`config.mk`:
```
export PLATFORM = ihp-sg13g2
export DESIGN_NAME = mem_check_monitor
export DESIGN_NICKNAME = d
export VERILOG_FILES = /design/src/rtl/mem_check_monitor.sv
export SDC_FILE = /design/constraint.sdc
export NUM_CORES = 1
export LEC_CHECK = 0
export ABC_AREA = 1
export BUFFER_PORTS_ARGS = -buffer_cell sg13g2_buf_4
export CORE_ASPECT_RATIO = 0.7
export CORE_UTILIZATION = 60
export DETAILED_ROUTE_END_ITERATION = 6
export PLACE_DENSITY = 0.85
export SYNTH_ARGS = -nofsm -noshare
export SYNTH_HDL_FRONTEND = slang
export SYNTH_SLANG_ARGS = --single-unit
export TNS_END_PERCENT = 5
```
`constraint.sdc`:
```
create_clock -name clk -period 3.1 [get_ports clk]
set_input_delay 0.155 -clock clk [delete_from_list [all_inputs] [get_ports clk]]
set_output_delay 0.155 -clock clk [all_outputs]
set_load 0.01 [all_outputs]
```
`src/rtl/mem_check_monitor.sv`:
```
// Passive run-to-completion monitor: snoops data-memory writes, detects PC halt or timeout, then scores expected entries.
// Define MEM_CHECK_MONITOR_DISPLAY_EN for simulation-only $display reporting (mismatches, timeout, final verdict).
module mem_check_monitor #(
  parameter int ADDR_WIDTH     = 32,
  parameter int DATA_WIDTH     = 32,
  parameter int NUM_CHECKS     = 4,
  parameter int HALT_REPEAT    = 4,
  parameter int TIMEOUT_CYCLES = 200,
  localparam int IDX_WIDTH     = (NUM_CHECKS > 1) ? $clog2(NUM_CHECKS) : 1
) (
  input  logic                  clk,
  input  logic                  reset,
  input  logic [31:0]           pc,
  input  logic                  memWriteEn,
  input  logic [ADDR_WIDTH-1:0] memAddr,
  input  logic [DATA_WIDTH-1:0] memWriteData,
  input  logic                  cfgWe,
  input  logic [IDX_WIDTH-1:0]  cfgIdx,
  input  logic [ADDR_WIDTH-1:0] cfgAddr,
  input  logic [DATA_WIDTH-1:0] cfgData,
  output logic                  done,
  output logic                  pass,
  output logic                  timeout,
  output logic [IDX_WIDTH-1:0]  failIdx,
  output logic [31:0]           cycleCount,
  output logic [31:0]           writeCount
);

  localparam int STB_WIDTH = $clog2(HALT_REPEAT);

  typedef enum logic [1:0] {RUN, CHECK, DONE} state_t;

  state_t                                r_state;
  logic [31:0]                           r_pcQ;
  logic [STB_WIDTH-1:0]                  r_stable;
  logic [NUM_CHECKS-1:0]                 r_valid;
  logic [NUM_CHECKS-1:0]                 r_written;
  logic [NUM_CHECKS-1:0][ADDR_WIDTH-1:0] r_expAddr;
  logic [NUM_CHECKS-1:0][DATA_WIDTH-1:0] r_expData;
  logic [NUM_CHECKS-1:0][DATA_WIDTH-1:0] r_seenData;
  logic [IDX_WIDTH-1:0]                  r_scanIdx;
  logic                                  r_failSeen;
  logic                                  r_done;
  logic                                  r_pass;
  logic                                  r_timeout;
  logic [IDX_WIDTH-1:0]                  r_failIdx;
  logic [31:0]                           r_cycleCount;
  logic [31:0]                           r_writeCount;

  logic                                  w_halt;
  logic                                  w_timeoutHit;
  logic                                  w_curValid;
  logic                                  w_curWritten;
  logic [DATA_WIDTH-1:0]                 w_curExp;
  logic [DATA_WIDTH-1:0]                 w_curSeen;
  logic                                  w_curFail;
  logic                                  w_lastScan;
  logic                                  w_verdictPass;

  assign w_halt       = (r_stable == STB_WIDTH'(HALT_REPEAT - 1));
  assign w_timeoutHit = (r_cycleCount == 32'(TIMEOUT_CYCLES - 1));
  assign w_lastScan   = (r_scanIdx == IDX_WIDTH'(NUM_CHECKS - 1));

  always_comb begin
    w_curValid   = 1'b0;
    w_curWritten = 1'b0;
    w_curExp     = '0;
    w_curSeen    = '0;
    for (int i = 0; i < NUM_CHECKS; i++) begin
      if (r_scanIdx == IDX_WIDTH'(i)) begin
        w_curValid   = r_valid[i];
        w_curWritten = r_written[i];
        w_curExp     = r_expData[i];
        w_curSeen    = r_seenData[i];
      end
    end
  end

  assign w_curFail     = w_curValid && (!w_curWritten || (w_curSeen != w_curExp));
  assign w_verdictPass = !r_timeout && !r_failSeen && !w_curFail;

  // Halt compares against the registered stable count, so the FSM leaves RUN one edge after
  // the count reaches HALT_REPEAT-1; a same-edge timeout loses to halt.
  always_ff @(posedge clk) begin
    if (reset) begin
      r_state      <= RUN;
      r_pcQ        <= '0;
      r_stable     <= '0;
      r_valid      <= '0;
      r_written    <= '0;
      r_expAddr    <= '0;
      r_expData    <= '0;
      r_seenData   <= '0;
      r_scanIdx    <= '0;
      r_failSeen   <= 1'b0;
      r_done       <= 1'b0;
      r_pass       <= 1'b0;
      r_timeout    <= 1'b0;
      r_failIdx    <= '0;
      r_cycleCount <= '0;
      r_writeCount <= '0;
    end else begin
      case (r_state)
        RUN: begin
          r_pcQ <= pc;
          if (pc != r_pcQ) begin
            r_stable <= '0;
          end else if (!w_halt) begin
            r_stable <= r_stable + STB_WIDTH'(1);
          end
          if (r_cycleCount != '1) begin
            r_cycleCount <= r_cycleCount + 32'd1;
          end
          if (memWriteEn && (r_writeCount != '1)) begin
            r_writeCount <= r_writeCount + 32'd1;
          end
          // Configuration of an entry overrides a snoop hit on that entry in the same cycle.
          for (int i = 0; i < NUM_CHECKS; i++) begin
            if (cfgWe && (cfgIdx == IDX_WIDTH'(i))) begin
              r_valid[i]   <= 1'b1;
              r_expAddr[i] <= cfgAddr;
              r_expData[i] <= cfgData;
              r_written[i] <= 1'b0;
            end else if (memWriteEn && r_valid[i] && (r_expAddr[i] == memAddr)) begin
              r_written[i]  <= 1'b1;
              r_seenData[i] <= memWriteData;
            end
          end
          if (w_halt) begin
            r_state    <= CHECK;
            r_scanIdx  <= '0;
            r_failSeen <= 1'b0;
          end else if (w_timeoutHit) begin
            r_state    <= CHECK;
            r_scanIdx  <= '0;
            r_failSeen <= 1'b0;
            r_timeout  <= 1'b1;
          end
        end
        CHECK: begin
          if (w_curFail && !r_failSeen) begin
            r_failSeen <= 1'b1;
            r_failIdx  <= r_scanIdx;
          end
          if (w_lastScan) begin
            r_state <= DONE;
            r_done  <= 1'b1;
            r_pass  <= w_verdictPass;
          end else begin
            r_scanIdx <= r_scanIdx + IDX_WIDTH'(1);
          end
        end
        DONE: begin
          r_state <= DONE;
        end
        default: begin
          r_state <= RUN;
        end
      endcase
    end
  end

  assign done       = r_done;
  assign pass       = r_pass;
  assign timeout    = r_timeout;
  assign failIdx    = r_failIdx;
  assign cycleCount = r_cycleCount;
  assign writeCount = r_writeCount;

`ifdef MEM_CHECK_MONITOR_DISPLAY_EN
  logic [ADDR_WIDTH-1:0] w_curAddr;

  always_comb begin
    w_curAddr = '0;
    for (int i = 0; i < NUM_CHECKS; i++) begin
      if (r_scanIdx == IDX_WIDTH'(i)) begin
        w_curAddr = r_expAddr[i];
      end
    end
  end

  always @(posedge clk) begin
    if (!reset) begin
      if ((r_state == RUN) && !w_halt && w_timeoutHit) begin
        $display("[mem_check_monitor] timeout after %0d cycles", r_cycleCount + 32'd1);
      end
      if ((r_state == CHECK) && w_curFail) begin
        $display("[mem_check_monitor] mismatch idx=%0d addr=0x%0h expected=0x%0h seen=0x%0h written=%0b",
                 r_scanIdx, w_curAddr, w_curExp, w_curSeen, w_curWritten);
      end
      if ((r_state == CHECK) && w_lastScan) begin
        $display("[mem_check_monitor] %s cycleCount=%0d", w_verdictPass ? "PASS" : "FAIL", r_cycleCount);
      end
    end
  end
`else
  // Synthesizable build: port behaviour only, no reporting.
`endif

endmodule

```
### After elaboration in Yosys (flattened, before gate mapping)

Index checks and enable logic that the tools add are counted.

* flip-flop bits (word level): 500
* output and inout port bits: 69
* word-level logic and storage cells: 152

* $add $sub $neg: 4
* equality and inequality tests: 23
* muxes and demuxes: 38
* bitwise logic cells: 5
* reduce and logical (&&, ||, !) cells: 51

Operator list (number)
* 32-bit 2-to-1 mux: 8
* 32-bit == test: 4
* 32-bit by 1-bit adder with 32-bit output (second input constant): 2
* 32-bit != test: 2
* 32-bit != test (second input constant): 2
* 32-bit by 8-bit == test with 1-bit output (second input constant): 1
* 2-bit AND reduction: 14
* 3-bit AND reduction: 7
* 1-bit 2-to-1 mux: 19
* 1-bit logical AND: 17
* 2-bit 2-to-1 mux: 8
* 2-bit == test (second input constant): 6
* 2-bit nonzero test: 5
* 2-bit by 1-bit == test with 1-bit output (second input constant): 3
* 2-bit zero test: 3
* 2-bit != test (second input constant): 3
* 2-bit case mux with 3 select lines: 1
* 1-bit NOT: 5
* 2-bit by 1-bit adder with 2-bit output (second input constant): 2
* 1-bit zero test: 4
* 2-bit case mux with 2 select lines: 1
* 3-bit != test (second input constant): 1
* 2-bit by 1-bit != test with 1-bit output (second input constant): 1
* 1-bit case mux with 2 select lines: 1
* 1-bit logical OR: 1

### Longest topological paths before layout

Gate-level depths: netlist of run 1.

* word-level depth: 11
* depth in mapped cells: 20

### Worst setup path before layout of run 1

Ideal clock, no wire load.

* kind: register -> register
* from: register r_cycleCount[0], in the netlist cycleCount[0]
* to: register r_cycleCount[23], in the netlist cycleCount[23]
* setup time: 0.126 ns
* arrival time: 2.037 ns
* required time: 2.974 ns
* setup slack: 0.937 ns
* stages on the path, launching flop included: 18
* path buffers: 3
* period minus slack after synthesis: 2.163 ns
* cells stage by stage: dfrbpq_1 -> nand2_2 -> nor3_2 -> nand4_1 -> nor3_1 -> nand4_1 -> nor3_2 -> nand4_1 -> nor3_2 -> nand4_1 -> nor3_1 -> nand3_1 -> buf_2 -> nand2_1 -> buf_8 -> buf_4 -> nand2_1 -> a21oi_1

* cells in the longest elaborated chain, start to end: 2
* elaborated cells between the ends (all ways): 3
* those cells by class: add/sub: 1; eq/ne: 1; reduce/logical: 1

RTL lines
* start, declared: RTL line 47 `logic [31:0] r_cycleCount;`
* start signal, assigned: RTL line 112 `r_cycleCount <= r_cycleCount + 32'd1;`
* parallel branches: the longest is 2 deep, another holds 32-bit by 1-bit adder with 32-bit output

Several ways; the timed one is not identified.
A chain may end at the register's enable or synchronous reset.

### Worst setup path after layout of run 1

* from: register r_cycleCount[0], in the netlist cycleCount[0]
* to: register r_cycleCount[12], in the netlist cycleCount[12]

The elaborated chain is that of the path after synthesis.

==> impl_summary.md, run 1 <==
CTS
Gates resized during post-CTS repair numbered 0. CTS saw 500 sinks. The maximum clock insertion buffer count is 3. The register clock-pin slew on the reported worst setup and hold paths is 0.03 ns. The clock latency of the later-clocked register in the worst-skew pair is 0.32 ns.

TritonCTS built the clock tree. The H-tree depth is 4. The clock root buffer master is sg13g2_buf_16.

Buffers inserted during clock tree synthesis total 80.

Synthesis
The synthesized netlist devotes 3.02% of its cell area to XOR and XNOR gates. Among all flip-flop cells after synthesis, the most frequent one is sg13g2_dfrbpq_1. Synthesis handed over a netlist of 3081 instances. A synthesized cell averages 15.0 sq um. The synthesized design contains 500 register bits. The complex-gate fraction of the synthesized area is 22.1%. The post-synthesis share of cell area spent on and, or, nand and nor gates is 11.4%. After synthesis, the netlist uses 33 different library cells. The total number of yosys warnings is 1. In the synthesized netlist, mux cells make up 0% of the area. The largest family of logic cells by synthesized area is compound AO/OA/AOI/OAI gates.

In this run the cell area of the synthesized design comes to 0.0461 sq mm. The post-synthesis sequential area ratio is 53.2%.

Route
For this block, wires on Metal2 add up to 51100 um. The routed wire length is 107000 um. The number of DRC violations after detailed-routing iteration 0 is 1808. The detailed-routed wire length on Metal4 is 5770 um.

The first detailed-routing pass took 6 iterations. The detail route stage leaves a number of antenna-violating nets equal to 0. Summed over all nets, wire length on Metal3 after detailed routing comes to 49900 um. The ratio of routed vias to standard cells is 5.95. The via count of the routed design is 23.7k.

Dividing the detail-routed wire length by the instance count gives 26.9 um. After detailed routing, the number of remaining DRC violations is 0.

Pwr
The worst-case IR drop observed on VDD is 6.79 mV. For this design the static power due to leakage is 1470 nW. The design draws 15.7 mW. For this design the ratio of total power to cell area is 271 mW/mm^2.

Global routing
The global-route wire length before repair is 165000 um. The global-route total usage across every layer is 14.1%. The initial antenna violation count was 0. Entering global routing, the biggest net connects 17 pins. The overall overflow remaining after global route is 0. The number of global-route vias before repair is 23.6k.

STA
At the pin with the least slew margin, the transition time is 0.417 ns. The final critical path takes up 91.3% of the cycle. Setup violations remaining at the end of the flow were counted as 0. The relative max-transition margin is 83.4%. The clock skew is 0.0113 ns.

Derived from the worst setup path, the maximum achievable clock frequency is 353 MHz. The number of hold violations in the final report is 0. The max-slew violation count is 0. The sum of negative setup slack is 0 ns. In the post-route analysis, the smallest setup slack over all paths is 0.271 ns. The clock period minus worst slack is 2.83 ns.

Setup repair after global routing left no endpoint under its margin. The max-fanout violation count is 1.

Critical path
The type of element launching the critical path is a flop. The startpoint identified for the worst register-to-register timing path is cycleCount[0]. Data on the critical path arrives at its endpoint at 3.01 ns. The worst register-to-register path has a setup slack of 0.27 ns. The number of cells traversed by the worst register-to-register path is 17. In this run the worst path has a maximum fanout of 8.

In this run the worst setup path begins at cycleCount[0]. The critical path is of the reg -> reg type. The data required time of the critical path is 3.28 ns.

The element type at the critical path end is a flop. The terminus of the critical flop-to-flop path is cycleCount[12].

Place
The detailed-placement wirelength estimate is 82500 um. The count of buffers added on input and output ports is 234. Prior to clock tree synthesis, the placed netlist has a worst setup slack of 0.303 ns.

At the end of routability-driven placement, the weighted congestion stood at 0.523.

Die
The number of well-tap cells placed is 0. The initial standard-cell utilization of the core is 61.4%. The floorplan step defined a die boundary enclosing 0.0977 sq mm. The floorplan die height is 267 um. The number of placement rows is 60. The horizontal die dimension is 366 um. The region available for standard cell placement spans 0.0750 sq mm. Pin placement for this block handled 235 I/O pins.

Min path
The worst hold path belongs to the class in -> reg. The hold path startpoint is memWriteData[25]. The count of cells along the worst hold path is 3.

The hold path endpoint is r_seenData[57].

Status
The flow ran to the end, but the final reports show violations. The final reports fail on fanout limit.

Final layout
The antenna cell count is 0. The net total in the final layout is 4155. Compared with the post-synthesis result, the final layout area differs by 25.8%. The share of the core filled with cells in the final layout is 77.3%. The fill cell total of the finished layout is 3071. The fraction of final layout cells with drive strength greater than 1 is 8.95%.

Run
The tool flagged a number of max-cap violations equal to 0.
cell usage in the layout, fill, tap and decap left out, types with 8 or more instances in the layout:
cell type               n
sg13g2_inv_1          539
sg13g2_dfrbpq_1       500
sg13g2_tiehi          500
sg13g2_a21oi_1        495
sg13g2_o21ai_1        447
sg13g2_buf_1          262
sg13g2_nand2_1        238
sg13g2_buf_4          235
sg13g2_nor2_1         118
sg13g2_a22oi_1        113
sg13g2_buf_16          81
sg13g2_nand3_1         80
sg13g2_dlygate4sd3_1   56
sg13g2_xnor2_1         54
sg13g2_nand4_1         46
sg13g2_xor2_1          42
sg13g2_nor4_1          38
sg13g2_nor3_1          26
sg13g2_a221oi_1        24
sg13g2_buf_2           19
sg13g2_nand2b_1        14
sg13g2_and2_1          12
sg13g2_nor3_2           9
sg13g2_nor2b_1          8
sequential cells by signal, indices dropped and copies added (netlist names):
| register | flops |
|---|---|
| r_state | 2 |
| r_scanIdx | 2 |
| r_written | 4 |
| r_expData | 128 |
| r_stable | 2 |
| timeout | 1 |
| r_expAddr | 128 |
| r_valid | 4 |
| failIdx | 2 |
| pass | 1 |
| writeCount | 32 |
| r_failSeen | 1 |
| cycleCount | 32 |
| done | 1 |
| r_pcQ | 32 |
| r_seenData | 128 |
worst max path at each step:
stage,to,depth (start not counted)
finish,cycleCount[12],17
global route,cycleCount[30],15
CTS,cycleCount[12],16
detailed placement,cycleCount[12],16
global placement,cycleCount[11],17
floorplan,cycleCount[23],17
worst max-delay path: stages, from the launching register on:
cell	delay [ns]
sg13g2_dfrbpq_1	0.22
sg13g2_nand2_2	0.10
sg13g2_nor3_2	0.14
sg13g2_nand4_1	0.18
sg13g2_nor3_1	0.12
sg13g2_nand4_1	0.11
sg13g2_buf_2	0.12
sg13g2_nor3_2	0.10
sg13g2_nand4_1	0.21
sg13g2_nor3_2	0.13
sg13g2_nand4_1	0.19
sg13g2_nor3_1	0.12
sg13g2_nand3_1	0.23
sg13g2_nand2_1	0.21
sg13g2_buf_2	0.18
sg13g2_buf_1	0.16
sg13g2_nand2_1	0.08
sg13g2_a21oi_1	0.07
cells by family after synthesis:
group                     after synthesis
AOI/OAI and AO/OA                    1083
buffers and inverters                 785
and+or+nand+nor                       616
other                                   1
DFF                                   500
xor gates and xnor gates               96
layer usage:
metal / share of wire [%] / GRT usage, %
Metal3: 46 / 24.1
Metal2: 48 / 32.2
Metal5: 0.61 / 0.182
Metal4: 5.4 / 0.497
stage by stage:
| step | hold slack [ns] | instance area [sq um] | instances |
|---|---|---|---|
| 6_report | 0.0418 | 58000 | 3989 |
| 4_1_cts | 0.00000627 | 57900 | 3985 |
| 3_3_place_gp | 0.276 | 53400 | 3848 |
| 2_1_floorplan | 0.255 | 49700 | 3580 |
| 5_1_grt | 0.00319 | 58000 | 3989 |
| 3_5_place_dp | 0.278 | 53400 | 3848 |
repair_timing:
| action | in CTS | in global routing |
|---|---|---|
| setup buffers | 0 | 3 |
| hold endpoints to repair | 64 | 1 |
| setup endpoints to repair | 0 | 3 |
| hold buffers | 55 | 1 |
cell type report:
type | instances | area, sq um | share of cell area (%)
tie cells | 500 | 3630 | 6.26
clock inverters | 1 | 10.9 | 0.0188
clock buffers | 81 | 3670 | 6.34
inverters | 539 | 2930 | 5.06
flip-flops and latches | 500 | 24500 | 42.2
multi-input cells | 1795 | 16800 | 29.0
repair buffers | 573 | 6420 | 11.1
power by group:
| group | switching [mW] | total [mW] | internal [mW] |
|---|---|---|---|
| logic | 0.550 | 0.882 | 0.332 |
| clock network | 1.96 | 5.76 | 3.80 |
| registers | 0.0782 | 9.07 | 8.99 |
| total | 2.59 | 15.7 | 13.1 |
synthesized netlist by cell type (2+ instances only):
cell type,n,share of area (%)
sg13g2_nand2b_1,14,0.28
sg13g2_nand2_1,238,3.7
sg13g2_xnor2_1,54,1.7
sg13g2_nor2_2,7,0.17
sg13g2_a221oi_1,24,0.76
sg13g2_nor4_1,38,0.90
sg13g2_nor3_1,26,0.51
sg13g2_nand4_1,46,1.1
sg13g2_or2_1,3,0.059
sg13g2_inv_1,539,6.4
sg13g2_buf_2,3,0.059
sg13g2_nand3b_1,6,0.17
sg13g2_a21oi_1,495,9.7
sg13g2_a21o_1,4,0.11
sg13g2_nor2b_1,8,0.16
sg13g2_buf_1,239,3.8
sg13g2_nand2_2,2,0.047
sg13g2_a22oi_1,113,2.7
sg13g2_buf_4,3,0.095
sg13g2_o21ai_1,447,8.8
sg13g2_nor2_1,118,1.9
sg13g2_xor2_1,42,1.3
sg13g2_and3_1,4,0.11
sg13g2_nand3_1,80,1.6
sg13g2_and2_1,12,0.24
sg13g2_dfrbpq_1,500,53
sg13g2_nor3_2,9,0.32
sg13g2_or4_1,2,0.063
Power figures use the tool's default switching activity.
==> inputs of run 2 (changes only) <==
--- a/config.mk
+++ b/config.mk
@@ -5,7 +5,7 @@
 export SDC_FILE = /design/constraint.sdc
 export NUM_CORES = 1
 export LEC_CHECK = 0
-export ABC_AREA = 1
+export ABC_AREA = 0
 export BUFFER_PORTS_ARGS = -buffer_cell sg13g2_buf_4
 export CORE_ASPECT_RATIO = 0.7
 export CORE_UTILIZATION = 60
==> impl_summary.md, run 2 <==
CTS
The clock passes through at most 3 buffers. After clock tree synthesis, the setup repair step added 0 buffers. The clock drives 500 sinks.

The root buffer cell chosen for the clock tree is sg13g2_buf_16. Buffers inserted during clock tree synthesis total 80. The CTS tree is done. After clock tree synthesis, the repair step resized 0 gates. CTS built an H-tree with a depth of 4. After clock tree synthesis, the flow added hold-fix buffers numbering 80. The register clock-pin slew on the reported worst setup and hold paths is 0.03 ns. The clock reaches the later pin of the worst-skew pair after 0.32 ns.

Run
The number of maximum-capacitance violations is 0.

Route
The detailed-routed wire length on Metal4 is 6050 um. For this block, the routed nets add up to 104000 um of wire. The detailed-route wire length per cell is 30.2 um. The ratio of routed vias to standard cells is 6.05.

In the routed design, unresolved DRC markers number 0. In this run the remaining antenna-violating nets after routing total 0. After the first detailed-routing iteration, the DRC count stood at 1527. The first-pass iteration count of the detailed router is 5. The via count of the routed design is 20.8k.

In the detailed route, the total length drawn on Metal3 is 44400 um. The detailed router put a total of 53300 um of wire on Metal2.

STA
The number of hold violations in the final report came to 0. The fmax is 365 MHz. The max-slew violation count is 0.

The final count of negative-setup-slack endpoints is 0. The final critical path takes up 88.3% of the cycle. Setup repair after global routing left no endpoint under its margin. Across the routed clock network, the largest skew measured is 0.0125 ns. The actual transition at the worst max-transition pin is 0.689 ns. Headroom to the max-slew limit came out at 72.5%.

In the final timing run, aggregate negative setup slack is 0 ns. The max-fanout violation count is 1. The clock period could shrink to 2.74 ns. The final worst hold slack is 0.0349 ns.

Global routing
Global routing consumed, over all layers together, 13.5% of the routing resources. The initial antenna violation count is 0. The number of global-route vias before repair is 21.1k. The global-route wire length before repair is 158000 um. The overall overflow remaining after global route is 0.

Entering global routing, the biggest net connects 17 pins.

Min path
The count of cells along the worst hold path is 3. The min-delay analysis places its worst path in the category in -> reg. The path with the worst hold slack has its endpoint at r_expAddr[80].

The hold path startpoint is cfgAddr[16].

Final layout
The most frequent standard cell in the layout excluding fill and tap cells is sg13g2_nand2_1. With fillers left out, the area of the finished cells amounts to 0.0580 sq mm. The net total in the final layout is 3607. The library cells used most frequently in the layout, excluding fill and tap cells, are 607 x sg13g2_nand2_1, 500 x sg13g2_dfrbpq_1, 500 x sg13g2_tiehi, 313 x sg13g2_a21oi_1, 237 x sg13g2_buf_4.

The fill cell total of the finished layout is 2969. Of the cells placed in the final design, the portion with a size suffix greater than 1 is 9.85%. The relative area change from synthesis to final layout is 24.7%. In the final layout, the registers with the most flip-flops are r_expAddr: 128 flops, r_expData: 128 flops, r_seenData: 128 flops. The number of antenna diodes in the final layout is 0.

Critical path
The launching element of the worst setup path is r_scanIdx[0]. The worst register-to-register path has a setup slack of 0.36 ns. The data required time of the critical path is 3.28 ns. The worst register-to-register path ends at failIdx[1]. The largest fanout of any net on the critical path is 8. The number of cells traversed by the worst register-to-register path is 9.

The classification of the worst setup path is reg -> reg. The signal on the critical path passes through buf_2 -> buf_2 -> mux4_1 -> xor2_1 -> nor4_1 -> nand3_1 -> nor4_1 -> o21ai_1 -> a21oi_1. The highest cell delay on the worst timing path is 0.42 ns.

The worst setup path is captured at a flop. In this run the critical register-to-register path is launched from r_scanIdx[0]. Together, buffers and inverters on the worst path number 2. On the critical path the largest part of the delay comes from simple AND/OR/NAND/NOR gates. The slowest stage cell on the critical path is sg13g2_nor4_1. The type of element launching the critical path is a flop. STA puts the critical path data arrival time at 2.92 ns.

Die
In this run the standard cell core region covers 0.0767 sq mm. The die area is 0.0986 sq mm. The number of top-level pins is 235. The horizontal die dimension is 368 um. The initial standard-cell utilization of the core is 60.7%.

The number of placement rows is 61. For this floorplan the total number of well-tap instances is 0. From bottom edge to top edge, the die measures 268 um.

Synthesis
The synthesized design spends more area on one cell type than any other, namely sg13g2_dfrbpq_1. The total number of yosys warnings is 1. In the synthesized netlist, the cells that appear most often are 607 x sg13g2_nand2_1, 500 x sg13g2_dfrbpq_1, 313 x sg13g2_a21oi_1.

The commonest register cell after synthesis is sg13g2_dfrbpq_1. Among all cell types in the netlist, the one instantiated most often is sg13g2_nand2_1. The proportion of netlist area held by the largest area contributor is 52.6%. By area the synthesized netlist is led by sg13g2_dfrbpq_1 53%, sg13g2_nand2_1 9.5%, sg13g2_a21oi_1 6.1%. The distinct cell type count after synthesis is 31. The post-synthesis sequential area ratio is 52.6%. The cell count after synthesis is 2551. The number of synthesized register bits is 500.

The cell area that synthesis handed to floorplanning was 0.0466 sq mm. After synthesis, the mean cell area works out to 18.3 sq um.

Pwr
The power per cell area is 267 mW/mm^2. The reported leakage power is 1600 nW. The highest ir drop seen on vdd is 6.19 mV.

Status
The checks that failed: fanout limit. The run finished, with violations left.

Place
Once placement finished, the instance area stood at 0.0530 sq mm. The placer congestion estimate is 0.516. The detailed-placement wirelength estimate is 77500 um. During placement, the flow inserted port buffers numbering 234.
==> run 2: changes by cell type after synthesis, sizes merged, moves of 113 or more <==
cell and delta:
inv -512, o21ai -439, nand2 +367, a21oi -182
mux2 +128, nor2b +128, a22oi -113
==> run 2: how the worst max path moves through the flow <==
stage / depth (start not counted) / slack (ns) / endpoint
floorplan: 9 / 1.54 / failIdx[0]
global placement: 9 / 0.53 / pass
detailed placement: 9 / 0.42 / failIdx[1]
CTS: 9 / 0.39 / failIdx[1]
global route: 9 / 0.18 / failIdx[1]
finish: 9 / 0.36 / failIdx[1]
==> run 2: through the flow <==
step / setup slack (ns) / total power, mW / instances / util (%)
finish: 0.363 / 15.5 / 3441 / 75.7
global route: 0.180 / 15.8 / 3441 / 75.7
CTS: 0.392 / 15.5 / 3440 / 75.7
detailed placement: 0.424 / 9.70 / 3278 / 69.1
global placement: 0.526 / 9.68 / 3278 / 69.1
floorplan: 1.54 / 9.39 / 3050 / -
==> run 2: cell type report <==
cell class | count | area [sq um] | share of cell area [%]
clock inverter | 1 | 10.9 | 0.0188
tie | 500 | 3630 | 6.25
inverter | 27 | 147 | 0.253
clock buffer | 81 | 3670 | 6.33
timing repair buffer | 549 | 6480 | 11.2
sequential | 500 | 24500 | 42.2
multi-input combinational | 1783 | 19600 | 33.8
==> run 2: logic make-up after synthesis <==
| family | after synthesis | share of synthesized area [%] |
|---|---|---|
| AO/OA/AOI/OAI | 321 | 6.25 |
| XOR/XNOR | 242 | 7.54 |
| buffers and inverters | 267 | 5.27 |
| flip-flops | 500 | 52.6 |
| multiplexers | 194 | 10.4 |
| other | 1 | 0.0156 |
| AND/OR/NAND/NOR | 1026 | 17.9 |
==> run 2: worst min-delay path, delay by kind of cell <==
family | cells | cell delay (ns)
buf+inv | 1 | 0.07
compound gates | 1 | 0.05
simple gates | 1 | 0.03
==> run 2: layer usage <==
layer	part of all wire [%]	global-route usage [%]	vias to the layer above
Metal1	-	-	10200
Metal2	51	34.2	9700
Metal3	43	20.6	868
Metal4	5.8	0.686	11
Metal5	0.094	0	-
==> run 2: power breakdown <==
part           switching, mW  total, mW  internal [mW]
combinational          0.456      0.773          0.317
clock                   1.98       5.78           3.80
sequential            0.0572       8.97           8.91
total                   2.49       15.5           13.0
==> inputs of run 3 (changes only) <==
--- a/config.mk
+++ b/config.mk
@@ -7,7 +7,7 @@
 export LEC_CHECK = 0
 export ABC_AREA = 0
 export BUFFER_PORTS_ARGS = -buffer_cell sg13g2_buf_4
-export CORE_ASPECT_RATIO = 0.7
+export CORE_ASPECT_RATIO = 1.1
 export CORE_UTILIZATION = 60
 export DETAILED_ROUTE_END_ITERATION = 6
 export PLACE_DENSITY = 0.85
==> impl_summary.md, run 3 (same netlist as run 2, synthesis figures left out) <==
Global routing
The global-route total usage across every layer is 13.5%. The initial antenna violation count was 0. The number of global-route vias before repair is 20.8k. Entering global routing, the biggest net connects 17 pins.

The overall overflow remaining after global route is 0. The first global-routing pass estimated 156000 um of wire.

Route
Once detail routing completed, the nets flagged for antenna violations numbered 0. For this run, the detailed router's first-pass iteration total came to 5. Detailed routing inserted a total of 20.9k vias. Dividing the detail-routed via count by the number of cells gives 6.08.

After detailed routing, the number of remaining DRC violations is 0. In this run, the number of DRC markers left after iteration 0 of detailed routing was 1635. The detailed-route wire length per cell is 29.8 um.

For this block, the routed nets add up to 103000 um of wire.

Die
The initial standard-cell utilization of the core is 61.2%. The floorplan step defined a core boundary enclosing 0.0761 sq mm. The number of placement rows is 76. The number of top-level pins is 235.

The horizontal die dimension is 301 um. The number of well-tap cells placed is 0. The die covers 0.0983 sq mm.

The floorplan die height is 327 um.

CTS
The clock root buffer master is sg13g2_buf_16. At the later pin of the worst-skew pair, clock insertion delay measures 0.32 ns. Clock tree synthesis inserted a total of 80 buffers. In this run the deepest clock path goes through 3 buffers.

The buffers inserted during post-CTS setup optimization is 0. The CTS tree is done. The register clock-pin slew on the reported worst setup and hold paths is 0.02 ns.

The H-tree generated during clock tree synthesis spans 4 levels. For this design, the sink count on the clock tree is 500.

Critical path
The classification of the worst setup path is reg -> reg. The worst endpoint data arrival time is 2.72 ns. The slowest stage cell on the critical path is sg13g2_a21oi_1.

STA puts the critical path data required time at 3.29 ns. STA classifies the critical path startpoint as a flop. The launching element of the worst setup path is r_state[1]. The number of buffers and inverters on the critical path is 1.

The signal on the critical path passes through nor2_1 -> nand2_1 -> nor4_1 -> nand4_1 -> a21oi_1 -> buf_4 -> mux2_1 -> nor2b_1. The largest single stage delay on the critical path is 0.57 ns. The startpoint of the most critical register-to-register path is r_state[1]. The largest fanout of any net on the critical path is 8. STA classifies the critical path endpoint as a flop. The cell family contributing the most delay on the critical path is simple AND/OR/NAND/NOR gates.

Final layout
Fill cells in the final layout number 2939. At the end of the flow, the number of nets in the layout was 3610. The fraction of final layout cells with drive strength greater than 1 is 9.99%. The most frequent standard cell in the layout excluding fill and tap cells is sg13g2_nand2_1. The number of antenna diodes in the final layout is 0. The relative area change from synthesis to final layout is 25.0%.

In the final layout, the registers with the most flip-flops are r_expAddr: 128 flops, r_expData: 128 flops, r_seenData: 128 flops. The top cell types in the final layout, fill and taps aside, are 607 x sg13g2_nand2_1, 500 x sg13g2_dfrbpq_1, 500 x sg13g2_tiehi, 313 x sg13g2_a21oi_1, 237 x sg13g2_buf_4.

Run
The number of maximum-capacitance violations is 0.

STA
The final count of negative-setup-slack endpoints is 0. Setup repair after global routing left no endpoint under its margin. The max-fanout violation count came to 1. The max-slew violation count is 0.

At the pin with the least slew margin, the transition time is 0.688 ns. Of the available clock period, the critical path in the final layout requires 81.8%. The clock skew is 0.00707 ns. The relative max-transition margin is 72.5%.

The clock period minus worst slack is 2.54 ns. Static timing analysis puts the maximum clock frequency at 394 MHz. The number of hold violations in the final report was 0.

The sum of negative setup slack is 0 ns.

Pwr
For this design the static power due to leakage is 1550 nW. In this run the power density over the cells is 266 mW/mm^2. The highest ir drop seen on vdd is 5.78 mV.

Power comes to 15.5 mW.

Status
The run finished, with violations left. The checks that failed: fanout limit.

Place
The number of buffer cells added on primary ports is 234. At the end of routability-driven placement, the weighted congestion stood at 0.523. Once detailed placement completed, the half-perimeter wirelength came to 75800 um.

Min path
The min-delay analysis places its worst path in the category in -> reg. In this run the most critical hold path is launched from cfgData[22].
[run 3: cell types whose count changed in the layout (fill, tap and decap cells not counted)]
cell,delta
sg13g2_buf_2,+5
sg13g2_dlygate4sd3_1,+12
sg13g2_buf_1,-14
[run 3: final timing paths]
kind,slack [ns],endpoint,depth (start not counted)
worst max-delay path,0.56,r_seenData[103],8
worst min-delay path,0.04,r_expData[22],3
worst max register to register,0.56,r_seenData[103],8
worst min register to register,0.30,timeout,2
[run 3: power breakdown]
group / internal (mW) / switching [mW]
Clock: 3.80 / 1.93
Combinational: 0.325 / 0.460
Sequential: 8.91 / 0.0568
Total: 13.0 / 2.45
[run 3: final cells by class]
| cell class | count | area, sq um | area share [%] |
|---|---|---|---|
| inverters | 27 | 147 | 0.253 |
| clock inverters | 1 | 10.9 | 0.0187 |
| repair buffers | 552 | 6620 | 11.4 |
| tie cells | 500 | 3630 | 6.24 |
| flip-flops and latches | 500 | 24500 | 42.1 |
| clock buffers | 81 | 3670 | 6.31 |
| multi-input cells | 1783 | 19600 | 33.7 |
[run 3: timing repair]
item / CTS / global route
hold buffers: 93 / 0
hold endpoints to repair: 219 / 0
resized for setup: 0 / 0
[run 3: routing by layer]
metal	global-route usage, %	routed length (um)	vias to the layer above
Metal2	35.4	54500	9709
Metal1	-	-	10300
Metal3	18.7	40000	957
Metal4	1.49	8220	8
Metal5	0	60	-
[run 3: metrics by stage]
step	hold slack [ns]	std cells	setup slack [ns]	utilization [%]	instance area (sq um)
CTS	0.00192	3444	0.585	76.4	58200
global placement	0.280	3269	0.749	69.6	53000
global route	0.00640	3444	0.347	76.4	58200
floorplan	0.261	3050	1.54	-	50200
finish	0.0411	3444	0.564	76.4	58200
detailed placement	0.288	3269	0.609	69.6	53000
[run 3: worst reg2reg max path, stage by stage, from the launching register on]
cell,delay [ns]
sg13g2_dfrbpq_1,0.23
sg13g2_nor2_1,0.23
sg13g2_nand2_1,0.36
sg13g2_nor4_1,0.22
sg13g2_nand4_1,0.19
sg13g2_a21oi_1,0.57
sg13g2_buf_4,0.33
sg13g2_mux2_1,0.20
sg13g2_nor2b_1,0.09
